Note: the PDK is modified. The flow below ran on IHP SG13G2 with a modified .lib file, in which the cells' delays, pin capacitances and power were randomly rescaled. The results are therefore not those of the original IHP SG13G2. The other PDK files (.lef, .gds, wire RC) are unchanged.

--- src/rtl/pid_regbank_pkg.sv ---
// Shared constants for the PID register bank: address field widths,
// per-channel register indices, CTRL bit positions and index decode helpers.
package pid_regbank_pkg;

    localparam int unsigned CH_W    = 4;            // channel field, addr[7:4]
    localparam int unsigned IDX_W   = 4;            // register index field, addr[3:0]
    localparam int unsigned FIELD_W = CH_W + IDX_W; // decoded address bits
    localparam int unsigned NUM_SHADOW = 4;         // P, I, D, SP

    localparam logic [IDX_W-1:0] REG_P     = 4'd0;
    localparam logic [IDX_W-1:0] REG_I     = 4'd1;
    localparam logic [IDX_W-1:0] REG_D     = 4'd2;
    localparam logic [IDX_W-1:0] REG_SP    = 4'd3;
    localparam logic [IDX_W-1:0] REG_CTRL  = 4'd4;
    localparam logic [IDX_W-1:0] REG_PID_O = 4'd14;
    localparam logic [IDX_W-1:0] REG_PWM_O = 4'd15;

    localparam int unsigned CTRL_EN_BIT     = 0;    // stored enable
    localparam int unsigned CTRL_COMMIT_BIT = 1;    // write-only commit request

    // Writable registers: the four shadow gains plus CTRL.
    function automatic logic is_wr_reg(input logic [IDX_W-1:0] idx);
        return idx <= REG_CTRL;
    endfunction

    // Readable registers: writable ones plus the two status words.
    function automatic logic is_rd_reg(input logic [IDX_W-1:0] idx);
        return (idx <= REG_CTRL) || (idx == REG_PID_O) || (idx == REG_PWM_O);
    endfunction

endpackage

--- src/rtl/pid_regbank_if.sv ---
// Register-bus interface for pid_regbank: a write port and a read port
// with one-cycle registered read data.
//   master: drives wr_en/wr_addr/wr_data/rd_en/rd_addr, receives rd_data/rd_valid
//   slave : the register bank side
interface pid_regbank_if #(
    parameter int unsigned ADDR_W = 8,
    parameter int unsigned DATA_W = 16
);
    logic              wr_en;
    logic [ADDR_W-1:0] wr_addr;
    logic [DATA_W-1:0] wr_data;
    logic              rd_en;
    logic [ADDR_W-1:0] rd_addr;
    logic [DATA_W-1:0] rd_data;
    logic              rd_valid;

    modport master (
        output wr_en, wr_addr, wr_data, rd_en, rd_addr,
        input  rd_data, rd_valid
    );

    modport slave (
        input  wr_en, wr_addr, wr_data, rd_en, rd_addr,
        output rd_data, rd_valid
    );
endinterface

--- src/rtl/pid_chan_regs.sv ---
// One PID channel: shadow gain/setpoint registers, the active copy seen by
// the control loop, CTRL (enable + commit pending), and the sampled status
// words. The shadow set is copied to the active set on the channel's
// update_tick once a commit has been requested.
// Ports:
//   clk_in, reset          clock, synchronous active-high reset
//   wr_en/wr_idx/wr_data   already-decoded write for this channel
//   update_tick            loop sample strobe (commit point)
//   pid_i, pwm_i           status inputs, sampled every cycle
//   rd_idx, rd_word_c      combinational read of the indexed register
//   p_o/i_o/d_o/sp_o       active set
//   ch_enable, commit_done CTRL enable, one-cycle commit pulse
module pid_chan_regs
    import pid_regbank_pkg::*;
#(
    parameter int unsigned DATA_W = 16
) (
    input  logic              clk_in,
    input  logic              reset,
    input  logic              wr_en,
    input  logic [IDX_W-1:0]  wr_idx,
    input  logic [DATA_W-1:0] wr_data,
    input  logic              update_tick,
    input  logic [DATA_W-1:0] pid_i,
    input  logic [DATA_W-1:0] pwm_i,
    input  logic [IDX_W-1:0]  rd_idx,
    output logic [DATA_W-1:0] rd_word_c,
    output logic [DATA_W-1:0] p_o,
    output logic [DATA_W-1:0] i_o,
    output logic [DATA_W-1:0] d_o,
    output logic [DATA_W-1:0] sp_o,
    output logic              ch_enable,
    output logic              commit_done
);

    logic [DATA_W-1:0] shadow [NUM_SHADOW];
    logic [DATA_W-1:0] active [NUM_SHADOW];
    logic [DATA_W-1:0] pid_status;
    logic [DATA_W-1:0] pwm_status;
    logic              pending;
    logic              enable;
    logic              done;
    logic              commit_c;

    assign commit_c = pending && update_tick;

    // Register state. The commit copies the shadow values as they stood
    // before this edge, so a same-cycle shadow write lands in shadow only.
    // A CTRL write is applied after the commit, so a commit request made on
    // a tick cycle stays pending for a later tick.
    always_ff @(posedge clk_in) begin
        if (reset) begin
            for (int unsigned k = 0; k < NUM_SHADOW; k++) begin
                shadow[k] <= '0;
                active[k] <= '0;
            end
            pid_status <= '0;
            pwm_status <= '0;
            pending    <= 1'b0;
            enable     <= 1'b0;
            done       <= 1'b0;
        end else begin
            pid_status <= pid_i;
            pwm_status <= pwm_i;
            done       <= commit_c;

            if (commit_c) begin
                for (int unsigned k = 0; k < NUM_SHADOW; k++) begin
                    active[k] <= shadow[k];
                end
                pending <= 1'b0;
            end

            if (wr_en) begin
                if (wr_idx < REG_CTRL) begin
                    shadow[wr_idx[1:0]] <= wr_data;
                end else if (wr_idx == REG_CTRL) begin
                    enable <= wr_data[CTRL_EN_BIT];
                    if (wr_data[CTRL_COMMIT_BIT]) begin
                        pending <= 1'b1;
                    end
                end
            end
        end
    end

    // Read mux for this channel; unmapped indices read as zero.
    always_comb begin
        rd_word_c = '0;
        case (rd_idx)
            REG_P, REG_I, REG_D, REG_SP: rd_word_c = shadow[rd_idx[1:0]];
            REG_CTRL:                    rd_word_c = DATA_W'({pending, enable});
            REG_PID_O:                   rd_word_c = pid_status;
            REG_PWM_O:                   rd_word_c = pwm_status;
            default:                     rd_word_c = '0;
        endcase
    end

    assign p_o         = active[0];
    assign i_o         = active[1];
    assign d_o         = active[2];
    assign sp_o        = active[3];
    assign ch_enable   = enable;
    assign commit_done = done;

endmodule

--- src/rtl/pid_regbank.sv ---
// Multi-channel PID gain/setpoint register bank. Decodes the bus address
// into channel and register index, routes writes to the channel blocks,
// muxes and registers read data, and tracks a sticky access-error flag.
// Ports:
//   clk_in, reset        clock, synchronous active-high reset
//   bus                  register bus (slave modport)
//   update_tick          per-channel commit strobe
//   p_o/i_o/d_o/sp_o     active sets, channel c at [c*DATA_W +: DATA_W]
//   ch_enable            per-channel CTRL enable
//   commit_done          per-channel commit pulse
//   pid_o_i, pwm_o_i     per-channel status inputs
//   err, err_clr         sticky access error and its clear
module pid_regbank
    import pid_regbank_pkg::*;
#(
    parameter int unsigned DATA_W = 16,
    parameter int unsigned NUM_CH = 2,
    parameter int unsigned ADDR_W = 8
) (
    input  logic                     clk_in,
    input  logic                     reset,
    pid_regbank_if.slave             bus,
    input  logic [NUM_CH-1:0]        update_tick,
    output logic [NUM_CH*DATA_W-1:0] p_o,
    output logic [NUM_CH*DATA_W-1:0] i_o,
    output logic [NUM_CH*DATA_W-1:0] d_o,
    output logic [NUM_CH*DATA_W-1:0] sp_o,
    output logic [NUM_CH-1:0]        ch_enable,
    output logic [NUM_CH-1:0]        commit_done,
    input  logic [NUM_CH*DATA_W-1:0] pid_o_i,
    input  logic [NUM_CH*DATA_W-1:0] pwm_o_i,
    output logic                     err,
    input  logic                     err_clr
);

    logic [CH_W-1:0]   wr_ch;
    logic [IDX_W-1:0]  wr_idx;
    logic [CH_W-1:0]   rd_ch;
    logic [IDX_W-1:0]  rd_idx;
    logic              wr_hi_zero_c;
    logic              rd_hi_zero_c;
    logic              wr_ok_c;
    logic              rd_ok_c;
    logic              wr_bad_c;
    logic              rd_bad_c;
    logic [DATA_W-1:0] chan_rd_c [NUM_CH];
    logic [DATA_W-1:0] rd_word_c;
    logic [DATA_W-1:0] rd_data_q;
    logic              rd_valid_q;
    logic              err_q;

    assign wr_ch  = bus.wr_addr[FIELD_W-1 -: CH_W];
    assign wr_idx = bus.wr_addr[IDX_W-1:0];
    assign rd_ch  = bus.rd_addr[FIELD_W-1 -: CH_W];
    assign rd_idx = bus.rd_addr[IDX_W-1:0];

    // Any address bits above the channel field must be zero to be valid.
    assign wr_hi_zero_c = (bus.wr_addr >> FIELD_W) == '0;
    assign rd_hi_zero_c = (bus.rd_addr >> FIELD_W) == '0;

    // Address validity: existing channel and a mapped register.
    assign wr_ok_c  = wr_hi_zero_c && (32'(wr_ch) < NUM_CH) && is_wr_reg(wr_idx);
    assign rd_ok_c  = rd_hi_zero_c && (32'(rd_ch) < NUM_CH) && is_rd_reg(rd_idx);
    assign wr_bad_c = bus.wr_en && !wr_ok_c;
    assign rd_bad_c = bus.rd_en && !rd_ok_c;

    // Channel instances; writes reach only the addressed channel.
    for (genvar c = 0; c < NUM_CH; c++) begin : g_chan
        pid_chan_regs #(
            .DATA_W (DATA_W)
        ) u_chan (
            .clk_in      (clk_in),
            .reset       (reset),
            .wr_en       (bus.wr_en && wr_ok_c && (wr_ch == CH_W'(c))),
            .wr_idx      (wr_idx),
            .wr_data     (bus.wr_data),
            .update_tick (update_tick[c]),
            .pid_i       (pid_o_i[c*DATA_W +: DATA_W]),
            .pwm_i       (pwm_o_i[c*DATA_W +: DATA_W]),
            .rd_idx      (rd_idx),
            .rd_word_c   (chan_rd_c[c]),
            .p_o         (p_o[c*DATA_W +: DATA_W]),
            .i_o         (i_o[c*DATA_W +: DATA_W]),
            .d_o         (d_o[c*DATA_W +: DATA_W]),
            .sp_o        (sp_o[c*DATA_W +: DATA_W]),
            .ch_enable   (ch_enable[c]),
            .commit_done (commit_done[c])
        );
    end

    // Channel select for reads.
    always_comb begin
        rd_word_c = '0;
        for (int unsigned c = 0; c < NUM_CH; c++) begin
            if (rd_ch == CH_W'(c)) begin
                rd_word_c = chan_rd_c[c];
            end
        end
    end

    // Read data register (holds when idle) and sticky error flag; a new
    // error wins over a same-cycle clear.
    always_ff @(posedge clk_in) begin
        if (reset) begin
            rd_data_q  <= '0;
            rd_valid_q <= 1'b0;
            err_q      <= 1'b0;
        end else begin
            rd_valid_q <= bus.rd_en;
            if (bus.rd_en) begin
                rd_data_q <= rd_ok_c ? rd_word_c : '0;
            end
            if (wr_bad_c || rd_bad_c) begin
                err_q <= 1'b1;
            end else if (err_clr) begin
                err_q <= 1'b0;
            end
        end
    end

    assign bus.rd_data  = rd_data_q;
    assign bus.rd_valid = rd_valid_q;
    assign err          = err_q;

endmodule

--- src/flat_wrapper.sv ---
// flat-port wrapper written by rule: the top's interface ports become plain ports
module pid_regbank_flat import pid_regbank_pkg::*;
#(
    parameter int unsigned DATA_W = 16,
    parameter int unsigned NUM_CH = 2,
    parameter int unsigned ADDR_W = 8
)
  (clk_in, reset, update_tick, p_o, i_o, d_o, sp_o, ch_enable, commit_done, pid_o_i, pwm_o_i, err, err_clr, bus_wr_en, bus_wr_addr, bus_wr_data, bus_rd_en, bus_rd_addr, bus_rd_data, bus_rd_valid);
  pid_regbank_if #(.ADDR_W(ADDR_W), .DATA_W(DATA_W)) bus_i ();
  input  logic clk_in;
  input  logic reset;
  input  logic [NUM_CH-1:0] update_tick;
  output logic [NUM_CH*DATA_W-1:0] p_o;
  output logic [NUM_CH*DATA_W-1:0] i_o;
  output logic [NUM_CH*DATA_W-1:0] d_o;
  output logic [NUM_CH*DATA_W-1:0] sp_o;
  output logic [NUM_CH-1:0] ch_enable;
  output logic [NUM_CH-1:0] commit_done;
  input  logic [NUM_CH*DATA_W-1:0] pid_o_i;
  input  logic [NUM_CH*DATA_W-1:0] pwm_o_i;
  output logic err;
  input  logic err_clr;
  input wire logic [$bits(bus_i.wr_en)-1:0] bus_wr_en;
  input wire logic [$bits(bus_i.wr_addr)-1:0] bus_wr_addr;
  input wire logic [$bits(bus_i.wr_data)-1:0] bus_wr_data;
  input wire logic [$bits(bus_i.rd_en)-1:0] bus_rd_en;
  input wire logic [$bits(bus_i.rd_addr)-1:0] bus_rd_addr;
  output wire logic [$bits(bus_i.rd_data)-1:0] bus_rd_data;
  output wire logic [$bits(bus_i.rd_valid)-1:0] bus_rd_valid;
  assign bus_i.wr_en = bus_wr_en;
  assign bus_i.wr_addr = bus_wr_addr;
  assign bus_i.wr_data = bus_wr_data;
  assign bus_i.rd_en = bus_rd_en;
  assign bus_i.rd_addr = bus_rd_addr;
  assign bus_rd_data = bus_i.rd_data;
  assign bus_rd_valid = bus_i.rd_valid;
  pid_regbank #(.DATA_W(DATA_W), .NUM_CH(NUM_CH), .ADDR_W(ADDR_W)) u_core (.clk_in(clk_in), .reset(reset), .bus(bus_i), .update_tick(update_tick), .p_o(p_o), .i_o(i_o), .d_o(d_o), .sp_o(sp_o), .ch_enable(ch_enable), .commit_done(commit_done), .pid_o_i(pid_o_i), .pwm_o_i(pwm_o_i), .err(err), .err_clr(err_clr));
endmodule
--- config.mk ---
export PLATFORM = ihp-sg13g2
export DESIGN_NAME = pid_regbank_flat
export DESIGN_NICKNAME = d
export VERILOG_FILES = /design/src/rtl/pid_regbank_pkg.sv /design/src/rtl/pid_regbank_if.sv /design/src/rtl/pid_chan_regs.sv /design/src/rtl/pid_regbank.sv /design/src/flat_wrapper.sv
export SDC_FILE = /design/constraint.sdc
export NUM_CORES = 1
export LEC_CHECK = 0
export BUFFER_PORTS_ARGS = -buffer_cell sg13g2_buf_4
export CORE_MARGIN = 30
export CORE_UTILIZATION = 58
export CTS_BUF_LIST = sg13g2_buf_4
export DETAILED_ROUTE_END_ITERATION = 6
export LIB_FILES = /design/modified/sg13g2_stdcell_typ_1p20V_25C.lib
export MAX_ROUTING_LAYER = Metal4
export PLACE_DENSITY_LB_ADDON = 0.08
export SLEW_MARGIN = 30
export SYNTH_ARGS = -nofsm -noshare
export SYNTH_HDL_FRONTEND = slang
export SYNTH_SLANG_ARGS = --single-unit
--- constraint.sdc ---
create_clock -name clk_in -period 1.5 [get_ports clk_in]
set_clock_uncertainty 0.15 [all_clocks]
set_input_delay 0.15 -clock clk_in [delete_from_list [all_inputs] [get_ports clk_in]]
set_output_delay 0.15 -clock clk_in [all_outputs]
set_load 0.05 [all_outputs]
--- ihp-sg13g2_excerpts/config.mk ---
# From ihp-sg13g2/config.mk (excerpt)
# A value set with ?= is a default, which the design's own settings replace.
export DONT_USE_CELLS += \
sg13g2_lgcp_1 \
sg13g2_sighold \
sg13g2_slgcp_1 \
sg13g2_dfrbp_2
export CORE_MARGIN ?= 17.5
export PLACE_DENSITY ?= 0.65
export MIN_ROUTING_LAYER    ?= Metal2
export MAX_ROUTING_LAYER    ?= Metal5
--- ihp-sg13g2_excerpts/tech.lef ---
# From ihp-sg13g2/lef/sg13g2_tech.lef (excerpt)
LAYER Metal2
  TYPE ROUTING ;
  DIRECTION VERTICAL ;
  PITCH 0.48 ;
  WIDTH 0.20 ;
END Metal2
LAYER Metal3
  TYPE ROUTING ;
  DIRECTION HORIZONTAL ;
  PITCH 0.42 ;
  WIDTH 0.20 ;
END Metal3
LAYER Metal4
  TYPE ROUTING ;
  DIRECTION VERTICAL ;
  PITCH 0.48 ;
  WIDTH 0.20 ;
END Metal4
LAYER Metal5
  TYPE ROUTING ;
  DIRECTION HORIZONTAL ;
  PITCH 0.42 ;
  WIDTH 0.20 ;
END Metal5
# From ihp-sg13g2/lef/sg13g2_stdcell.lef (excerpt)
SITE CoreSite
  CLASS CORE ;
  SIZE 0.48 BY 3.78 ;
END CoreSite
--- ihp-sg13g2_excerpts/setRC.tcl ---
# From ihp-sg13g2/setRC.tcl (excerpt)
# Resistance in kohm and capacitance in pF, per um of wire. Final timing uses extracted values instead.
set_layer_rc -layer Metal2 -resistance 2.53519E-03 -capacitance 1.69121E-04
set_layer_rc -layer Metal3 -resistance 1.54329E-03 -capacitance 1.82832E-04
set_layer_rc -layer Metal4 -resistance 6.31424E-04 -capacitance 1.66454E-04
set_layer_rc -layer Metal5 -resistance 6.84051E-04 -capacitance 8.57431E-05
set_wire_rc -signal -resistance 2.07259E-03 -capacitance 1.73072E-04
set_wire_rc -clock -resistance 2.48603E-03 -capacitance 1.44812E-04
--- ihp-sg13g2_excerpts/modified/cells.lib ---
/* modified .lib: these are not the original PDK's values */
/* An excerpt, not the whole library; the values are the modified ones that the flow read. Cells:
   for some kinds of gate, the type with the most instances after synthesis of run 1. It also covers
   part of the worst setup path after layout of run 1. Some of that path's arcs have their delay
   table, with only the index points near the path's slews and loads. Where several tables fit an
   arc's edges, the slowest sets its delay; tables that set no delay on this path are left out.
   Further tables are examples, with their first few index points only. Everything else is left out.
   */
/* /design/modified/sg13g2_stdcell_typ_1p20V_25C.lib (modified) */
library (sg13g2_stdcell_typ_1p20V_25C) {
  delay_model : table_lookup;
  capacitive_load_unit (1,pf);
  leakage_power_unit : "1pW";
  time_unit : "1ns";
  voltage_unit : "1V";
  nom_voltage : 1.2;
  power_lut_template (POWER_7x7ds1) {
    variable_1 : input_transition_time;
    variable_2 : total_output_net_capacitance;
  }
  lu_table_template (TIMING_DELAY_7x7ds1) {
    variable_1 : input_net_transition;
    variable_2 : total_output_net_capacitance;
  }
  power_lut_template (passive_POWER_7x1ds1) {
    variable_1 : input_transition_time;
  }
  cell (sg13g2_a22oi_1) {
    area : 10.8486;
    cell_leakage_power : 147.197;
    pin (Y) {
      direction : "output";
      function : "!((A1*A2)+(B1*B2))";
      timing () {
        related_pin : "A1";
        timing_sense : negative_unate;
        timing_type : combinational;
        cell_rise (TIMING_DELAY_7x7ds1) {
          index_1 ("0.0186, 0.0966");
          index_2 ("0.001, 0.0234");
          values ( \
            "0.048127, 0.165139", \
            "0.0730049, 0.194782" \
          );
        }
      }
      internal_power () {
        related_pin : "B2";
        rise_power (POWER_7x7ds1) {
          index_1 ("0.0186, 0.0966");
          index_2 ("0.001, 0.0234");
          values ( \
            "0.00318318, 0.00348376", \
            "0.00285743, 0.00320561" \
          );
        }
      }
    }
    pin (A1) {
      direction : "input";
      capacitance : 0.00347604;
    }
    pin (A2) {
      direction : "input";
      capacitance : 0.00346717;
    }
    pin (B1) {
      direction : "input";
      capacitance : 0.00340241;
    }
    pin (B2) {
      direction : "input";
      capacitance : 0.00337724;
    }
  }
  cell (sg13g2_and3_1) {
    area : 12.7008;
    cell_leakage_power : 212.66;
    pin (X) {
      direction : "output";
      function : "(A*B*C)";
      timing () {
        related_pin : "A";
        timing_sense : positive_unate;
        timing_type : combinational;
        cell_rise (TIMING_DELAY_7x7ds1) {
          index_1 ("0.0186, 0.0966");
          index_2 ("0.001, 0.0234");
          values ( \
            "0.123164, 0.226746", \
            "0.166729, 0.271011" \
          );
        }
      }
    }
    pin (A) {
      direction : "input";
      capacitance : 0.00294144;
    }
    pin (B) {
      direction : "input";
      capacitance : 0.00291672;
    }
    pin (C) {
      direction : "input";
      capacitance : 0.00292608;
    }
  }
  cell (sg13g2_buf_1) {
    area : 7.2576;
    cell_leakage_power : 190.848;
    pin (X) {
      direction : "output";
      function : "A";
    }
    pin (A) {
      direction : "input";
      capacitance : 0.00244446;
    }
  }
  cell (sg13g2_dfrbpq_1) {
    area : 48.9888;
    cell_leakage_power : 842.351;
    pin (Q) {
      direction : "output";
      function : "IQ";
      timing () {
        related_pin : "CLK";
        timing_sense : non_unate;
        timing_type : rising_edge;
        cell_rise (TIMING_DELAY_7x7ds1) {
          index_1 ("0.0186, 0.0966");
          index_2 ("0.001, 0.0234");
          values ( \
            "0.12505, 0.177245", \
            "0.155106, 0.207762" \
          );
        }
      }
    }
    pin (CLK) {
      direction : "input";
      capacitance : 0.00337901;
      internal_power () {
        rise_power (passive_POWER_7x1ds1) {
          index_1 ("0.0186, 0.0966, 0.174");
          values ( \
            "0.0086165, 0.00831519, 0.00833578" \
          );
        }
      }
    }
    pin (D) {
      direction : "input";
      capacitance : 0.00173194;
    }
    pin (RESET_B) {
      direction : "input";
      capacitance : 0.00620573;
    }
    ff (IQ,IQN) {
      clear : "RESET_B'";
      clocked_on : "CLK";
      next_state : "D";
    }
  }
  cell (sg13g2_dlygate4sd3_1) {
    area : 16.3296;
    pin (X) {
      direction : "output";
      function : "A";
      timing () {
        related_pin : "A";
        timing_sense : positive_unate;
        timing_type : combinational;
        cell_rise (TIMING_DELAY_7x7ds1) {
          index_1 ("0.0186, 0.0966");
          index_2 ("0.001, 0.0234, 0.039");
          values ( \
            "0.327798, 0.401807, 0.444408", \
            "0.366386, 0.44043, 0.482954" \
          );
        }
        cell_fall (TIMING_DELAY_7x7ds1) {
          index_1 ("0.0186, 0.0966");
          index_2 ("0.001, 0.0234");
          values ( \
            "0.340983, 0.415199", \
            "0.381971, 0.456164" \
          );
        }
      }
    }
    pin (A) {
      direction : "input";
      capacitance : 0.00162189;
    }
  }
  cell (sg13g2_inv_1) {
    area : 5.4432;
    cell_leakage_power : 109.626;
    pin (Y) {
      direction : "output";
      function : "!(A)";
      timing () {
        related_pin : "A";
        timing_sense : negative_unate;
        timing_type : combinational;
        cell_rise (TIMING_DELAY_7x7ds1) {
          index_1 ("0.0186, 0.0966, 0.174");
          index_2 ("0.001, 0.0234");
          values ( \
            "0.0250889, 0.103574", \
            "0.0485967, 0.155402", \
            "0.0603403, 0.196457" \
          );
        }
      }
    }
    pin (A) {
      direction : "input";
      capacitance : 0.00306817;
    }
  }
  cell (sg13g2_mux2_1) {
    area : 18.144;
    cell_leakage_power : 236.485;
    pin (X) {
      direction : "output";
      function : "(!S*A0)+(S*A1)";
      timing () {
        related_pin : "A0";
        timing_sense : positive_unate;
        timing_type : combinational;
        cell_rise (TIMING_DELAY_7x7ds1) {
          index_1 ("0.0186, 0.0966");
          index_2 ("0.001, 0.0234");
          values ( \
            "0.093315, 0.176728", \
            "0.135262, 0.219067" \
          );
        }
      }
      internal_power () {
        related_pin : "S";
        rise_power (POWER_7x7ds1) {
          index_1 ("0.0186, 0.0966, 0.174");
          index_2 ("0.001, 0.0234");
          values ( \
            "0.00571837, 0.00595814", \
            "0.00566082, 0.00588844", \
            "0.00564116, 0.00582418" \
          );
        }
      }
    }
    pin (A0) {
      direction : "input";
      capacitance : 0.00372594;
    }
    pin (A1) {
      direction : "input";
      capacitance : 0.00386538;
    }
    pin (S) {
      direction : "input";
      capacitance : 0.00676742;
    }
  }
  cell (sg13g2_nand2_1) {
    area : 7.2576;
    cell_leakage_power : 137.305;
    pin (Y) {
      direction : "output";
      function : "!(A*B)";
    }
    pin (A) {
      direction : "input";
      capacitance : 0.00294365;
    }
    pin (B) {
      direction : "input";
      capacitance : 0.00303768;
    }
  }
  cell (sg13g2_nand2b_2) {
    area : 14.5152;
    pin (Y) {
      direction : "output";
      function : "!(!A_N*B)";
      timing () {
        related_pin : "B";
        timing_sense : negative_unate;
        timing_type : combinational;
        cell_fall (TIMING_DELAY_7x7ds1) {
          index_1 ("0.0186, 0.0966, 0.174");
          index_2 ("0.001, 0.0468");
          values ( \
            "0.0241969, 0.113604", \
            "0.0427226, 0.149931", \
            "0.0530142, 0.181504" \
          );
        }
      }
    }
    pin (A_N) {
      direction : "input";
      capacitance : 0.00224367;
    }
    pin (B) {
      direction : "input";
      capacitance : 0.00572797;
    }
  }
  cell (sg13g2_nor2_2) {
    area : 10.8864;
    pin (Y) {
      direction : "output";
      function : "!(A+B)";
      timing () {
        related_pin : "B";
        timing_sense : negative_unate;
        timing_type : combinational;
        cell_rise (TIMING_DELAY_7x7ds1) {
          index_1 ("0.0186, 0.0966");
          index_2 ("0.001, 0.0234, 0.039");
          values ( \
            "0.0239169, 0.0764742, 0.111631", \
            "0.0397204, 0.102596, 0.138542" \
          );
        }
      }
    }
    pin (A) {
      direction : "input";
      capacitance : 0.00586135;
    }
    pin (B) {
      direction : "input";
      capacitance : 0.00566036;
    }
  }
  cell (sg13g2_nor2b_1) {
    area : 9.072;
    cell_leakage_power : 112.022;
    pin (Y) {
      direction : "output";
      function : "!(A+!B_N)";
    }
    pin (A) {
      direction : "input";
      capacitance : 0.00295271;
    }
    pin (B_N) {
      direction : "input";
      capacitance : 0.00228859;
    }
  }
  cell (sg13g2_o21ai_1) {
    area : 9.072;
    cell_leakage_power : 143.103;
    pin (Y) {
      direction : "output";
      function : "!((A1+A2)*B1)";
      timing () {
        related_pin : "B1";
        timing_sense : negative_unate;
        timing_type : combinational;
        when : "(!A1 * A2)";
        cell_rise (TIMING_DELAY_7x7ds1) {
          index_1 ("0.0186, 0.0966, 0.174");
          index_2 ("0.001, 0.0234, 0.039");
          values ( \
            "0.0235902, 0.0934767, 0.140536", \
            "0.0449928, 0.13253, 0.180613", \
            "0.0562611, 0.165105, 0.217126" \
          );
        }
      }
    }
    pin (A1) {
      direction : "input";
      capacitance : 0.00350641;
    }
    pin (A2) {
      direction : "input";
      capacitance : 0.00347422;
    }
    pin (B1) {
      direction : "input";
      capacitance : 0.00333802;
    }
  }
  cell (sg13g2_or2_1) {
    area : 9.072;
    cell_leakage_power : 106.852;
    pin (X) {
      direction : "output";
      function : "(A+B)";
      timing () {
        related_pin : "A";
        timing_sense : positive_unate;
        timing_type : combinational;
        cell_rise (TIMING_DELAY_7x7ds1) {
          index_1 ("0.0186, 0.0966");
          index_2 ("0.001, 0.0234");
          values ( \
            "0.0665127, 0.144362", \
            "0.110366, 0.188833" \
          );
        }
      }
    }
    pin (A) {
      direction : "input";
      capacitance : 0.00227125;
    }
    pin (B) {
      direction : "input";
      capacitance : 0.00211335;
    }
  }
  cell (sg13g2_tiehi) {
    area : 7.2576;
    cell_leakage_power : 105.1;
    pin (L_HI) {
      direction : "output";
      function : "1";
    }
  }
}
Results with the modified .lib:
## Word-level counts from Yosys, hierarchy flattened

Memories as Yosys holds them, arrays and structs flattened.
Index checks and enable logic that the tools add are counted.

| operators by class | value |
|---|---|
| mux-type cells | 46 |
| equal/unequal tests | 9 |
| magnitude comparators | 5 |
| bitwise logic cells | 9 |
| reductions and logical operators | 23 |

Operators with widths:

| kind | number |
|---|---|
| two-way mux 16 bit | 13 |
| case mux 16 bit (4 select lines) | 2 |
| OR reduction 16 bit | 2 |
| two-way mux 1 bit | 29 |
| equality test 4 x 1 -> 1 bit, second input constant | 3 |
| logical NOT 4 bit | 3 |
| logical AND 1 bit | 9 |
| equality test 4 x 2 -> 1 bit, second input constant | 2 |
| equality test 4 x 3 -> 1 bit, second input constant | 2 |
| equality test 4 bit, second input constant | 2 |
| less-or-equal comparator 4 x 3 -> 1 bit, second input constant | 2 |
| less-than comparator 4 x 2 -> 1 bit, second input constant | 2 |
| bitwise OR 1 bit | 8 |
| AND reduction 3 bit | 2 |
| less-than comparator 4 x 3 -> 1 bit, second input constant | 1 |
| two-way mux 2 bit | 2 |
| OR reduction 4 bit | 1 |
| logical OR 1 bit | 3 |
| logical NOT 1 bit | 2 |
| nonzero test 2 bit | 1 |
| NOT 1 bit | 1 |

| storage, ports and cells | value |
|---|---|
| input port bits | 103 |
| memories | 4 |
| output and inout bits | 150 |
| bits in registers | 88 |
| logic and storage cells | 109 |
| bits in writable memories | 256 |

Memory list:

| memory | depth | width | rd ports | clocked after Yosys merged registers in | write ports | line | text |
|---|---|---|---|---|---|---|---|
| u_core.g_chan[0].u_chan.active | 4 | 16 | 4 | 0 | 4 | pid_chan_regs.sv:37 | `logic [DATA_W-1:0] active [NUM_SHADOW];` |
| u_core.g_chan[0].u_chan.shadow | 4 | 16 | 5 | 0 | 4 | pid_chan_regs.sv:36 | `logic [DATA_W-1:0] shadow [NUM_SHADOW];` |
| u_core.g_chan[1].u_chan.active | 4 | 16 | 4 | 0 | 4 | pid_chan_regs.sv:37 |  |
| u_core.g_chan[1].u_chan.shadow | 4 | 16 | 5 | 0 | 4 | pid_chan_regs.sv:36 |  |

## Longest topological paths before layout

Gate-level depths: netlist of run 1.

| depth | value |
|---|---|
| word-level depth | 9 |
| mapped depth | 9 |
| mapped depth without buffers | 5 |

## By module

Synthesis of run 1 repeated with hierarchy kept, for this count alone.

| unflattened totals | value |
|---|---|
| cell total of the unflattened synthesis | 1,321 |
| area total of the unflattened synthesis | 27,434.9 sq um |

By module, submodules not included:

| module | sequential area each (sq um) | area an instance (sq um) | cells an instance | instances |
|---|---|---|---|---|
| pid_chan_regs | 7,985.2 | 12,852.0 | 605 | 2 |
| pid_regbank | 881.8 | 1,730.9 | 111 | 1 |

## Worst setup path after synthesis of run 1

OpenSTA, ideal clock, no wires.

| timing path | value |
|---|---|
| path kind | in2reg |
| start point | input port bus_wr_addr[3] |
| end point | memory u_core.g_chan[0].u_chan.shadow[0][5] |
| path buffers | 3 |
| arrival time | 944 ps |
| required time | 1,254 ps |
| setup time | 96 ps |
| stages on the path | 8 |
| slack | 310 ps |
| cells stage by stage | nor4_2 -> nand4_1 -> buf_4 -> inv_4 -> nand2_1 -> buf_4 -> buf_8 -> mux2_1 |

RTL lines:

| what | line | text |
|---|---|---|
| start, declared | flat_wrapper.sv:24 | `input wire logic [$bits(bus_i.wr_addr)-1:0] bus_wr_addr;` |
| end, declared | pid_chan_regs.sv:36 |  |

## Cells and area after synthesis of run 1, for the excerpt's cell types

Instances and area:

| cell type | number | area (sq um) |
|---|---|---|
| dfrbpq_1 | 344 | 16,852.1 |
| nand2_1 | 203 | 1,473.3 |
| a22oi_1 | 158 | 1,714.1 |
| inv_1 | 135 | 734.8 |
| o21ai_1 | 117 | 1,061.4 |
| nor2b_1 | 100 | 907.2 |
| mux2_1 | 95 | 1,723.7 |
| buf_1 | 80 | 580.6 |
| and3_1 | 5 | 63.5 |
| nor2_2 | 4 | 43.5 |
| or2_1 | 3 | 27.2 |
| tiehi | 1 | 7.3 |
| types not in the excerpt (20) | 289 | 2,962.9 |
| all cells | 1,534 | 28,151.7 |

## Cell delays on the worst setup path of the routed design of run 1

With extracted wires. A load is pins plus wire; the timer also models wire resistance, so a delay can differ from the table's value at that load.

| start of the path | value |
|---|---|
| path kind | in2reg |
| input arrival | 0.1500 ns |

Arcs:

| cell type | timing arc | edge in and out | wire delay to the input (ns) | slew at the input (ns) | fanout | output load (pF) | cell delay (ns) | output arrival (ns) |
|---|---|---|---|---|---|---|---|---|
| dlygate4sd3_1 | A->X | rise->rise | 0.0001 | 0.0001 | 1 | 0.0144 | 0.3630 | 0.5131 |
| buf_4 | A->X | rise->rise | 0.0002 | 0.0733 | 7 | 0.0631 | 0.1424 | 0.6558 |
| nand2b_2 | B->Y | rise->fall | 0.0020 | 0.0744 | 2 | 0.0178 | 0.0747 | 0.7325 |
| nor2_2 | B->Y | fall->rise | 0.0001 | 0.0625 | 2 | 0.0138 | 0.0661 | 0.7987 |
| buf_8 | A->X | rise->rise | 0.0001 | 0.0600 | 8 | 0.0415 | 0.0871 | 0.8858 |
| nand2_1 | B->Y | rise->fall | 0.0005 | 0.0327 | 1 | 0.0035 | 0.0440 | 0.9303 |
| dlygate4sd3_1 | A->X | fall->fall | 0.0000 | 0.0382 | 1 | 0.0059 | 0.3674 | 1.2976 |
| o21ai_1 | B1->Y | fall->rise | 0.0000 | 0.0425 | 1 | 0.0024 | 0.0347 | 1.3324 |
| dlygate4sd3_1 | A->X | rise->rise | 0.0000 | 0.0571 | 1 | 0.0030 | 0.3535 | 1.6859 |

| end of the path | value |
|---|---|
| arrival time | 1.6859 ns |
| required time | 1.6655 ns |
| slack | -0.0205 ns |

Results with the modified .lib:
==> results.json, run 1 <==
{
  "dieArea_um2": 78600,
  "maxSlewHeadroom_pct": 89.5,
  "register_area_um2": 16900,
  "routed_wl_um": 74200,
  "vias": 13600,
  "fmax_mhz": 658,
  "yosysSeqAreaShare_pct": 59.9,
  "dr.pass1.iters": 4,
  "start_kind": "input port",
  "grt_use_total_pct": 16.9,
  "ys_types": 32,
  "grt_pass1_wl_um": 107000,
  "start_util_pct": 58.4,
  "power.static_leakage_nw": 1560,
  "grt_pass1_vias": 13600,
  "antenna_cells": 0,
  "post_drt_wl_per_cell_um": 30.9,
  "fin_util_pct": 79.0,
  "cts_tree": "built",
  "yosys.area_share.simple_pct": 13.1,
  "synth_top_area_share_pct": 59.9,
  "drc": 0,
  "wl_metal2_um": 36500,
  "p_per_area_nw_per_um2": 398,
  "syn_area_um2": 28200,
  "drv_fanout": 1,
  "path_max_fanout": 8,
  "violations": "fanout limit, setup timing",
  "vias_per_cell": 5.64,
  "drive_above_1_share_pct": 16.8,
  "die-width_um": 280,
  "cp.required_ns": 1.67,
  "hold_viol": 0,
  "synth-seq-cells": 344,
  "critPathMaxStageDelay_ns": 0.37,
  "synth_mux_area_share_pct": 6.26,
  "die_y_um": 280,
  "place.gp.congestion": 0.727,
  "fin_ws_ns": -0.0205,
  "status": "finished, violations left",
  "fin_hold_ws_ns": 0.0369,
  "worstPathArrival_ns": 1.69,
  "vdd_drop_max_mv": 13.6,
  "io_pins": 253,
  "synth_comb_area_leader": "compound AO/OA/AOI/OAI gates",
  "taps": 0,
  "place_area_um2": 34800,
  "finalCriticalPeriod_ns": 1.52,
  "routed-wl-metal3_um": 34300,
  "multiInputGateArea_um2": 9300,
  "antenna_found_initial": 0,
  "syn_area_per_cell_um2": 18.4,
  "root_buffer": "buf_4",
  "setup_tns_ns": -0.0205,
  "rows": 58,
  "yosys_most_used_dff": "dfrbpq_1",
  "clkLatencyLatePin_ns": 0.42,
  "postRouteAntennaNets": 0,
  "endpoint_kind": "flop",
  "critical_path_class": "in2reg",
  "htree_num_levels": 4,
  "hold_path.class": "in2reg",
  "post-synth-top-area-cell": "dfrbpq_1",
  "grt_overflow": 0,
  "stdcell_area_um2": 38100,
  "clk_pin_slew_worst_paths_ns": 0.04,
  "cp_slowest_cell": "dlygate4sd3_1",
  "max-cap-violations": 0,
  "final_max_slew_viol_count": 0,
  "synth-compound-area-share_pct": 13.6,
  "netlist_instances": 1534,
  "fin_nets": 2479,
  "core_area_um2": 48200,
  "synth_xor_area_share_pct": 0,
  "hpwl_um": 56100,
  "yosysWarnings": 1,
  "cts_buffer_depth": 3,
  "setup_viol": 1,
  "area_growth_syn_to_layout_pct": 35.3,
  "port_buffers": 252,
  "crit_chain": "dlygate4sd3_1, buf_4, nand2b_2, nor2_2, buf_8, nand2_1, dlygate4sd3_1, o21ai_1, dlygate4sd3_1",
  "grt_max_degree": 17,
  "clock_sinks": 344,
  "yosysMostFrequentCell": "dfrbpq_1",
  "ys_top_cells_by_count": "dfrbpq_1 (344), nand2_1 (203), a22oi_1 (158)",
  "cts_buffers": 76,
  "crit_top_cell": "dlygate4sd3_1",
  "fin_crit_sh_pct": 101,
  "ys_top_cells_by_area": "dfrbpq_1 (60%), mux2_1 (6.1%), a22oi_1 (6.1%)",
  "drt_iter0_drc": 866,
  "metal4_length_um": 3350,
  "fillCellCount": 1880,
  "tightestPinTransition_ns": 0.264
}
area by class of cell:
class	count	share of cell area (%)
Inverter	136	1.96
Clock inverter	23	0.357
Multi-Input combinational cell	912	24.4
Timing Repair Buffer	562	19.4
Tie cell	344	6.55
Clock buffer	81	3.09
Sequential cell	344	44.2
path summary, 6_finish.rpt:
path,from,endpoint,slack (ns),depth (start not counted)
worst min register to register,u_core.g_chan[1].u_chan.shadow[1][13],u_core.g_chan[1].u_chan.shadow[1][13],0.11,2
worst min-delay path,bus_rd_addr[2],u_core.bus.rd_data[4],0.04,6
worst max register to register,u_core.g_chan[0].u_chan.shadow[2][0],u_core.bus.rd_data[0],0.08,6
worst max-delay path,bus_wr_addr[1],u_core.g_chan[1].u_chan.shadow[2][1],-0.02,9
routing by layer:
metal | share of wire (%) | track usage, % | up-vias
Metal4 | 4.5 | 0.332 | 0
Metal2 | 49 | 29.3 | 6275
Metal1 | - | - | 6827
Metal5 | 0 | - | -
Metal3 | 46 | 20.2 | 456
worst max-delay path, delay by kind of cell:
kind	cells	cell delay [ns]
buffers and inverters	5	1.31
AND/OR/NAND/NOR	3	0.18
AO/OA/AOI/OAI	1	0.03
logic make-up after synthesis:
family / count (synthesis)
buffers and inverters: 277
AOI/OAI and AO/OA: 376
muxes: 96
DFF: 344
other: 1
and+or+nand+nor: 440
sequential cells by signal, summed over array words and instances, names as in the netlist:
name,count
u_core.bus.rd_data,16
u_core.bus.rd_valid,1
u_core.err,1
u_core.g_chan.u_chan.active,128
u_core.g_chan.u_chan.ch_enable,2
u_core.g_chan.u_chan.commit_done,2
u_core.g_chan.u_chan.pending,2
u_core.g_chan.u_chan.pid_status,32
u_core.g_chan.u_chan.pwm_status,32
u_core.g_chan.u_chan.shadow,128
timing repair:
action,CTS,global route
setup buffers,0,1
endpoints found under the setup margin,0,5
hold buffers,117,0
endpoints found under the hold margin,209,0
resized for setup,0,6
stage by stage:
step / power [mW] / cells / setup WS, ns
3_3_place_gp: 10.7 / 2179 / 0.0873
6_report: 15.1 / 2402 / -0.0205
5_1_grt: 15.6 / 2402 / -0.0000612
3_5_place_dp: 10.7 / 2180 / 0.0721
4_1_cts: 15.1 / 2401 / 0.000582
2_1_floorplan: 10.4 / 1877 / 0.310
power by group:
| group | switching, mW | internal [mW] | total, mW |
|---|---|---|---|
| Sequential | 0.0306 | 9.73 | 9.76 |
| Clock | 2.48 | 1.85 | 4.32 |
| Combinational | 0.615 | 0.452 | 1.07 |
| Total | 3.12 | 12.0 | 15.1 |
cells in the final DEF (no fill, tap or decap), types with 2 or more instances in the layout:
cell type and n:
dlygate4sd3_1 116, a221oi_1 2, nand2_1 203, o21ai_1 117, a21o_1 33, nand2b_1 33
buf_1 140, nand4_1 3, buf_8 20, tiehi 344, nand3_1 67, a21oi_1 65
nor4_2 3, buf_4 340, and3_1 5, nor3_1 4, inv_1 152, mux2_1 95
inv_2 6, dfrbpq_1 344, a22oi_1 158, nor2b_1 99, nor2_2 4, or2_1 3
and2_1 4, nor2_1 7, buf_2 26
No activity file was read; power rests on OpenSTA's default activity.
==> run 2, diff against run 1 <==
--- a/config.mk
+++ b/config.mk
@@ -13,6 +13,7 @@
 export LIB_FILES = /design/modified/sg13g2_stdcell_typ_1p20V_25C.lib
 export MAX_ROUTING_LAYER = Metal4
 export PLACE_DENSITY_LB_ADDON = 0.08
+export SETUP_SLACK_MARGIN = 0.2
 export SLEW_MARGIN = 30
 export SYNTH_ARGS = -nofsm -noshare
 export SYNTH_HDL_FRONTEND = slang
Results with the modified .lib:
==> run 2 against run 1 <==
Effect of this change:
- the run ends with fanout limit unresolved
- setup slack improved by 0.20 ns
- register-to-register slack improved by 0.29 ns
- highest routed layer unchanged
- first-iteration DRC count up 12%
- die area is the same
- combinational power about the same
- fmax increased by 16%
- utilization is 0.13 points lower
- critical path type unchanged
- final area fell by 0.16%
==> results.json, run 2 (synthesis gave the netlist of run 1 again) <==
{
  "r2r-start": "u_core.g_chan[0].u_chan.pending",
  "fmax_mhz": 760,
  "fin_hold_ws_ns": 0.0383,
  "root_buffer": "buf_4",
  "critical_path_class": "in2reg",
  "dieArea_um2": 78600,
  "dr.pass1.iters": 5,
  "hold_path.class": "in2reg",
  "grt_max_degree": 17,
  "dp_slack_ns": 0.0721,
  "clock_sinks": 344,
  "postRouteAntennaNets": 0,
  "maxSlewHeadroom_pct": 91.1,
  "max-cap-violations": 0,
  "hold_viol": 0,
  "fin_ws_ns": 0.184,
  "grt_pass1_wl_um": 107000,
  "clkLatencyLatePin_ns": 0.42,
  "area_growth_syn_to_layout_pct": 35.1,
  "post_drt_wl_per_cell_um": 31.0,
  "fin_util_pct": 78.9,
  "setup_tns_ns": 0,
  "start_util_pct": 58.4,
  "cts_tree": "built",
  "hpwl_um": 56100,
  "p_total_mw": 15.2,
  "start_kind": "input port",
  "drt_iter0_drc": 973,
  "vdd_drop_max_mv": 14.9,
  "finalCriticalPeriod_ns": 1.32,
  "reg2reg_depth": 6,
  "critPathMaxStageDelay_ns": 0.37,
  "fin_nets": 2477,
  "antenna_found_initial": 0,
  "cp_slowest_cell": "dlygate4sd3_1",
  "routed-wl-metal3_um": 34400,
  "endpoint_kind": "flop",
  "clk_pin_slew_worst_paths_ns": 0.04,
  "multiInputGateArea_um2": 9290,
  "tightestPinTransition_ns": 0.223,
  "top_regs": "u_core.g_chan.u_chan.active (128), u_core.g_chan.u_chan.shadow (128)",
  "drc": 0,
  "endpoint": "u_core.g_chan[1].u_chan.shadow[2][1]",
  "antenna_cells": 0,
  "die_y_um": 280,
  "taps": 0,
  "rsz0062_at_grt": "yes",
  "p_per_area_nw_per_um2": 399,
  "routed_wl_um": 74500,
  "violations": "fanout limit",
  "register_area_um2": 16900,
  "cp.required_ns": 1.66,
  "vias_per_cell": 5.68,
  "htree_num_levels": 4,
  "worstPathArrival_ns": 1.48,
  "path_max_fanout": 8,
  "final_max_slew_viol_count": 0,
  "place.gp.congestion": 0.727,
  "fillCellCount": 1895,
  "metal4_length_um": 3790,
  "r2r-end": "u_core.g_chan[0].u_chan.active[2][13]",
  "core_area_um2": 48200,
  "grt_pass1_vias": 13600,
  "grt_use_total_pct": 16.9,
  "mostFrequentLayoutCells": "dfrbpq_1 (344), tiehi (344), buf_4 (341), nand2_1 (203), a22oi_1 (158)",
  "rows": 58,
  "io_pins": 253,
  "crit_top_cell": "dlygate4sd3_1",
  "reg2reg_slack_ns": 0.37,
  "crit_chain": "dlygate4sd3_1, buf_4, nand4_1, buf_2, nor2_2, buf_8, nand2_1, dlygate4sd3_1, o21ai_1",
  "wl_metal2_um": 36300,
  "drive_above_1_share_pct": 17.0,
  "vias": 13600,
  "startpoint": "bus_wr_addr[4]",
  "port_buffers": 252,
  "grt_overflow": 0,
  "fin_crit_sh_pct": 87.8,
  "drv_fanout": 1,
  "cts_buffers": 76,
  "status": "finished, violations left",
  "cts_buffer_depth": 3,
  "setup_viol": 0,
  "power.static_leakage_nw": 1560,
  "die-width_um": 280
}
## run 2: per-layer routing
layer,up-vias,global-route usage (%),share of wire [%]
Metal2,6303,29.2,49
Metal3,487,20.2,46
Metal4,0,0.581,5.1
Metal1,6832,-,-
Metal5,-,-,0
## run 2: area by class of cell
class / instances / area share (%)
Tie cell: 344 / 6.56
Sequential cell: 344 / 44.3
Timing Repair Buffer: 560 / 19.3
Clock inverter: 23 / 0.358
Inverter: 136 / 1.96
Multi-Input combinational cell: 912 / 24.4
Clock buffer: 81 / 3.09
## run 2: worst max-delay path: cells and delay by family
| family | cells | cell delay [ns] |
|---|---|---|
| AO/OA/AOI/OAI | 1 | 0.03 |
| AND/OR/NAND/NOR | 3 | 0.22 |
| buffers and inverters | 5 | 1.08 |
## run 2: stage by stage
step	cells	instance area, µm²
floorplan	1877	30600
global placement	2179	34800
detailed placement	2180	34800
CTS	2397	38000
global route	2400	38000
finish	2400	38000
## run 2: worst min path at each step
stage	startpoint	end	slack, ns	cells past startpoint
after floorplan	update_tick[1]	u_core.g_chan[1].u_chan.pending	0.07	1
after global placement	u_core.g_chan[0].u_chan.shadow[1][2]	u_core.g_chan[0].u_chan.shadow[1][2]	0.1	2
after detailed placement	u_core.g_chan[1].u_chan.shadow[1][14]	u_core.g_chan[1].u_chan.shadow[1][14]	0.10	2
after CTS	bus_rd_addr[2]	u_core.bus.rd_data[4]	0.001	6
after global routing	bus_wr_addr[0]	u_core.g_chan[1].u_chan.shadow[3][4]	0.007	6
final	bus_rd_addr[2]	u_core.bus.rd_data[4]	0.04	6
## run 2: repair_timing
action                     4_1_cts  5_1_grt
resized for setup                0        8
setup buffers                    0        3
hold buffers                   113        0
setup endpoints to repair        0       45
hold endpoints to repair       209        0
## run 2: power by group
group	internal [mW]	switching (mW)
registers	9.73	0.0310
clock network	1.85	2.49
logic	0.453	0.617
total	12.0	3.13
==> run 3, diff against run 2 <==
--- a/config.mk
+++ b/config.mk
@@ -13,7 +13,7 @@
 export LIB_FILES = /design/modified/sg13g2_stdcell_typ_1p20V_25C.lib
 export MAX_ROUTING_LAYER = Metal4
 export PLACE_DENSITY_LB_ADDON = 0.08
-export SETUP_SLACK_MARGIN = 0.2
+export SETUP_SLACK_MARGIN = 0.05
 export SLEW_MARGIN = 30
 export SYNTH_ARGS = -nofsm -noshare
 export SYNTH_HDL_FRONTEND = slang
Results with the modified .lib:
==> run 3 against run 2 <==
Effect of this change:
- the run still ends with fanout limit unresolved
- final area is essentially flat
- non-clock buffer count up 1
- combinational power about the same
- utilization rose by 0.053 points
- wire length down 0.59%
- via count shrank 0.57%
- register-to-register slack lost 0.28 ns
- final cell count hardly changed
- die area unchanged
- worst hold slack improved by 0.0041 ns
- power down 0.17%
==> results.json, run 3 (synthesis gave the netlist of run 1 again) <==
{
  "path_max_fanout": 7,
  "grt_pass1_vias": 13600,
  "dp_slack_ns": 0.0721,
  "core_area_um2": 48200,
  "maxSlewHeadroom_pct": 89.3,
  "clock_sinks": 344,
  "die-width_um": 280,
  "layout_commonest_cell": "tiehi",
  "violations": "fanout limit",
  "min_path_cells": 6,
  "drc": 0,
  "routed_wl_um": 74100,
  "start_util_pct": 58.4,
  "drt_iter0_drc": 912,
  "htree_num_levels": 4,
  "crit_chain": "buf_4, dlygate4sd3_1, nor2_1, buf_1, and3_1, nor4_2, a221oi_1, a21o_1, dlygate4sd3_1",
  "post_drt_wl_per_cell_um": 30.8,
  "vias": 13500,
  "reg2reg_slack_ns": 0.09,
  "cp_slowest_cell": "dlygate4sd3_1",
  "postRouteAntennaNets": 0,
  "rsz0062_at_grt": "no",
  "crit_top_cell": "dlygate4sd3_1",
  "endpoint_kind": "flop",
  "taps": 0,
  "vdd_drop_max_mv": 13.5,
  "tightestPinTransition_ns": 0.267,
  "cp.required_ns": 1.67,
  "rows": 58,
  "root_buffer": "buf_4",
  "holdPathEnd": "u_core.bus.rd_data[4]",
  "fin_ws_ns": 0.0522,
  "grt_pass1_wl_um": 107000,
  "antenna_found_initial": 0,
  "stdcell_area_um2": 38100,
  "reg2reg_depth": 6,
  "area_growth_syn_to_layout_pct": 35.2,
  "dr.pass1.iters": 5,
  "fin_crit_sh_pct": 96.5,
  "drive_above_1_share_pct": 16.9,
  "fin_nets": 2478,
  "hold_path.class": "in2reg",
  "place.gp.congestion": 0.727,
  "r2r-start": "u_core.g_chan[0].u_chan.shadow[3][0]",
  "cts_tree": "built",
  "critPathMaxStageDelay_ns": 0.36,
  "r2r-end": "u_core.bus.rd_data[0]",
  "fmax_mhz": 691,
  "place_area_um2": 34800,
  "vias_per_cell": 5.64,
  "p_per_area_nw_per_um2": 398,
  "io_pins": 253,
  "cts_buffer_depth": 3,
  "worstPathArrival_ns": 1.62,
  "worstHoldStart": "bus_rd_addr[2]",
  "grt_use_total_pct": 16.8,
  "grt_overflow": 0,
  "clk_pin_slew_worst_paths_ns": 0.05,
  "grt_max_degree": 17,
  "critical_path_class": "in2reg",
  "dieArea_um2": 78600,
  "mostFrequentLayoutCells": "tiehi (344), buf_4 (342), dfrbpq_1 (342), nand2_1 (203), a22oi_1 (158)",
  "fillCellCount": 1893,
  "status": "finished, violations left",
  "die_y_um": 280,
  "hold_viol": 0,
  "setup_viol": 0,
  "antenna_cells": 0,
  "setup_tns_ns": 0,
  "finalCriticalPeriod_ns": 1.45,
  "drv_fanout": 1,
  "cts_buffers": 76,
  "start_kind": "input port",
  "top_regs": "u_core.g_chan.u_chan.active (128), u_core.g_chan.u_chan.shadow (128)",
  "max-cap-violations": 0,
  "final_max_slew_viol_count": 0,
  "clkLatencyLatePin_ns": 0.42,
  "power.static_leakage_nw": 1550,
  "hpwl_um": 56100,
  "port_buffers": 252
}
## run 3: changes by cell type in the layout (fill, tap and decap cells not counted), moves of 2 or more
cell           change
dfrbpq_1           -2
buf_1              +2
dfrbpq_2           +2
dlygate4sd3_1      +2
buf_2              -3
## run 3: timing repair
item,4_1_cts,5_1_grt
setup buffers,0,3
hold endpoints to repair,209,0
setup endpoints to repair,0,5
gates resized for setup,0,5
hold buffers,114,0
## run 3: layout make-up
type | count | area (µm²) | area share, %
Multi-Input combinational cell | 912 | 9300 | 24.4
Clock inverter | 23 | 136 | 0.358
Timing Repair Buffer | 561 | 7360 | 19.3
Inverter | 136 | 746 | 1.96
Clock buffer | 81 | 1180 | 3.09
Tie cell | 344 | 2500 | 6.56
Sequential cell | 344 | 16900 | 44.3
## run 3: metal layers
metal | share of wire, % | global-route usage [%] | routed length, µm | vias up
Metal2 | 49 | 29.1 | 36100 | 6216
Metal3 | 46 | 20.2 | 34400 | 496
Metal4 | 4.9 | 0.321 | 3630 | 0
Metal5 | 0 | - | 0 | -
Metal1 | - | - | - | 6833
## run 3: power breakdown
part           total (mW)  internal, mW  switching [mW]
logic                1.07         0.451           0.615
registers            9.76          9.73          0.0308
clock network        4.31          1.85            2.46
total                15.1          12.0            3.11
## run 3: how the worst max path moves through the flow
stage	end	startpoint	slack (ns)	depth (start not counted)
6_report	u_core.bus.rd_data[0]	bus_rd_addr[3]	0.05	9
4_1_cts	u_core.g_chan[1].u_chan.shadow[0][0]	bus_wr_addr[4]	0.06	9
3_3_place_gp	u_core.g_chan[0].u_chan.shadow[0][6]	bus_wr_addr[3]	0.09	8
5_1_grt	u_core.bus.rd_data[0]	u_core.g_chan[0].u_chan.shadow[0][0]	0.03	6
2_1_floorplan	u_core.g_chan[0].u_chan.shadow[0][5]	bus_wr_addr[3]	0.31	8
3_5_place_dp	u_core.g_chan[0].u_chan.shadow[0][9]	bus_wr_addr[3]	0.07	8
## run 3: per-stage QoR
stage / instances / utilization, % / hold WS [ns] / total power [mW]
floorplan: 1877 / - / 0.0698 / 10.4
global placement: 2179 / 72.3 / 0.0986 / 10.7
detailed placement: 2180 / 72.3 / 0.104 / 10.7
CTS: 2398 / 78.9 / 0.00114 / 15.1
global route: 2401 / 79.0 / 0.0191 / 15.6
finish: 2401 / 79.0 / 0.0423 / 15.1
## run 3: worst max-delay path, delay by kind of cell
| kind | cells | cell delay [ns] |
|---|---|---|
| compound gates | 2 | 0.24 |
| buf+inv | 4 | 0.91 |
| simple gates | 3 | 0.33 |
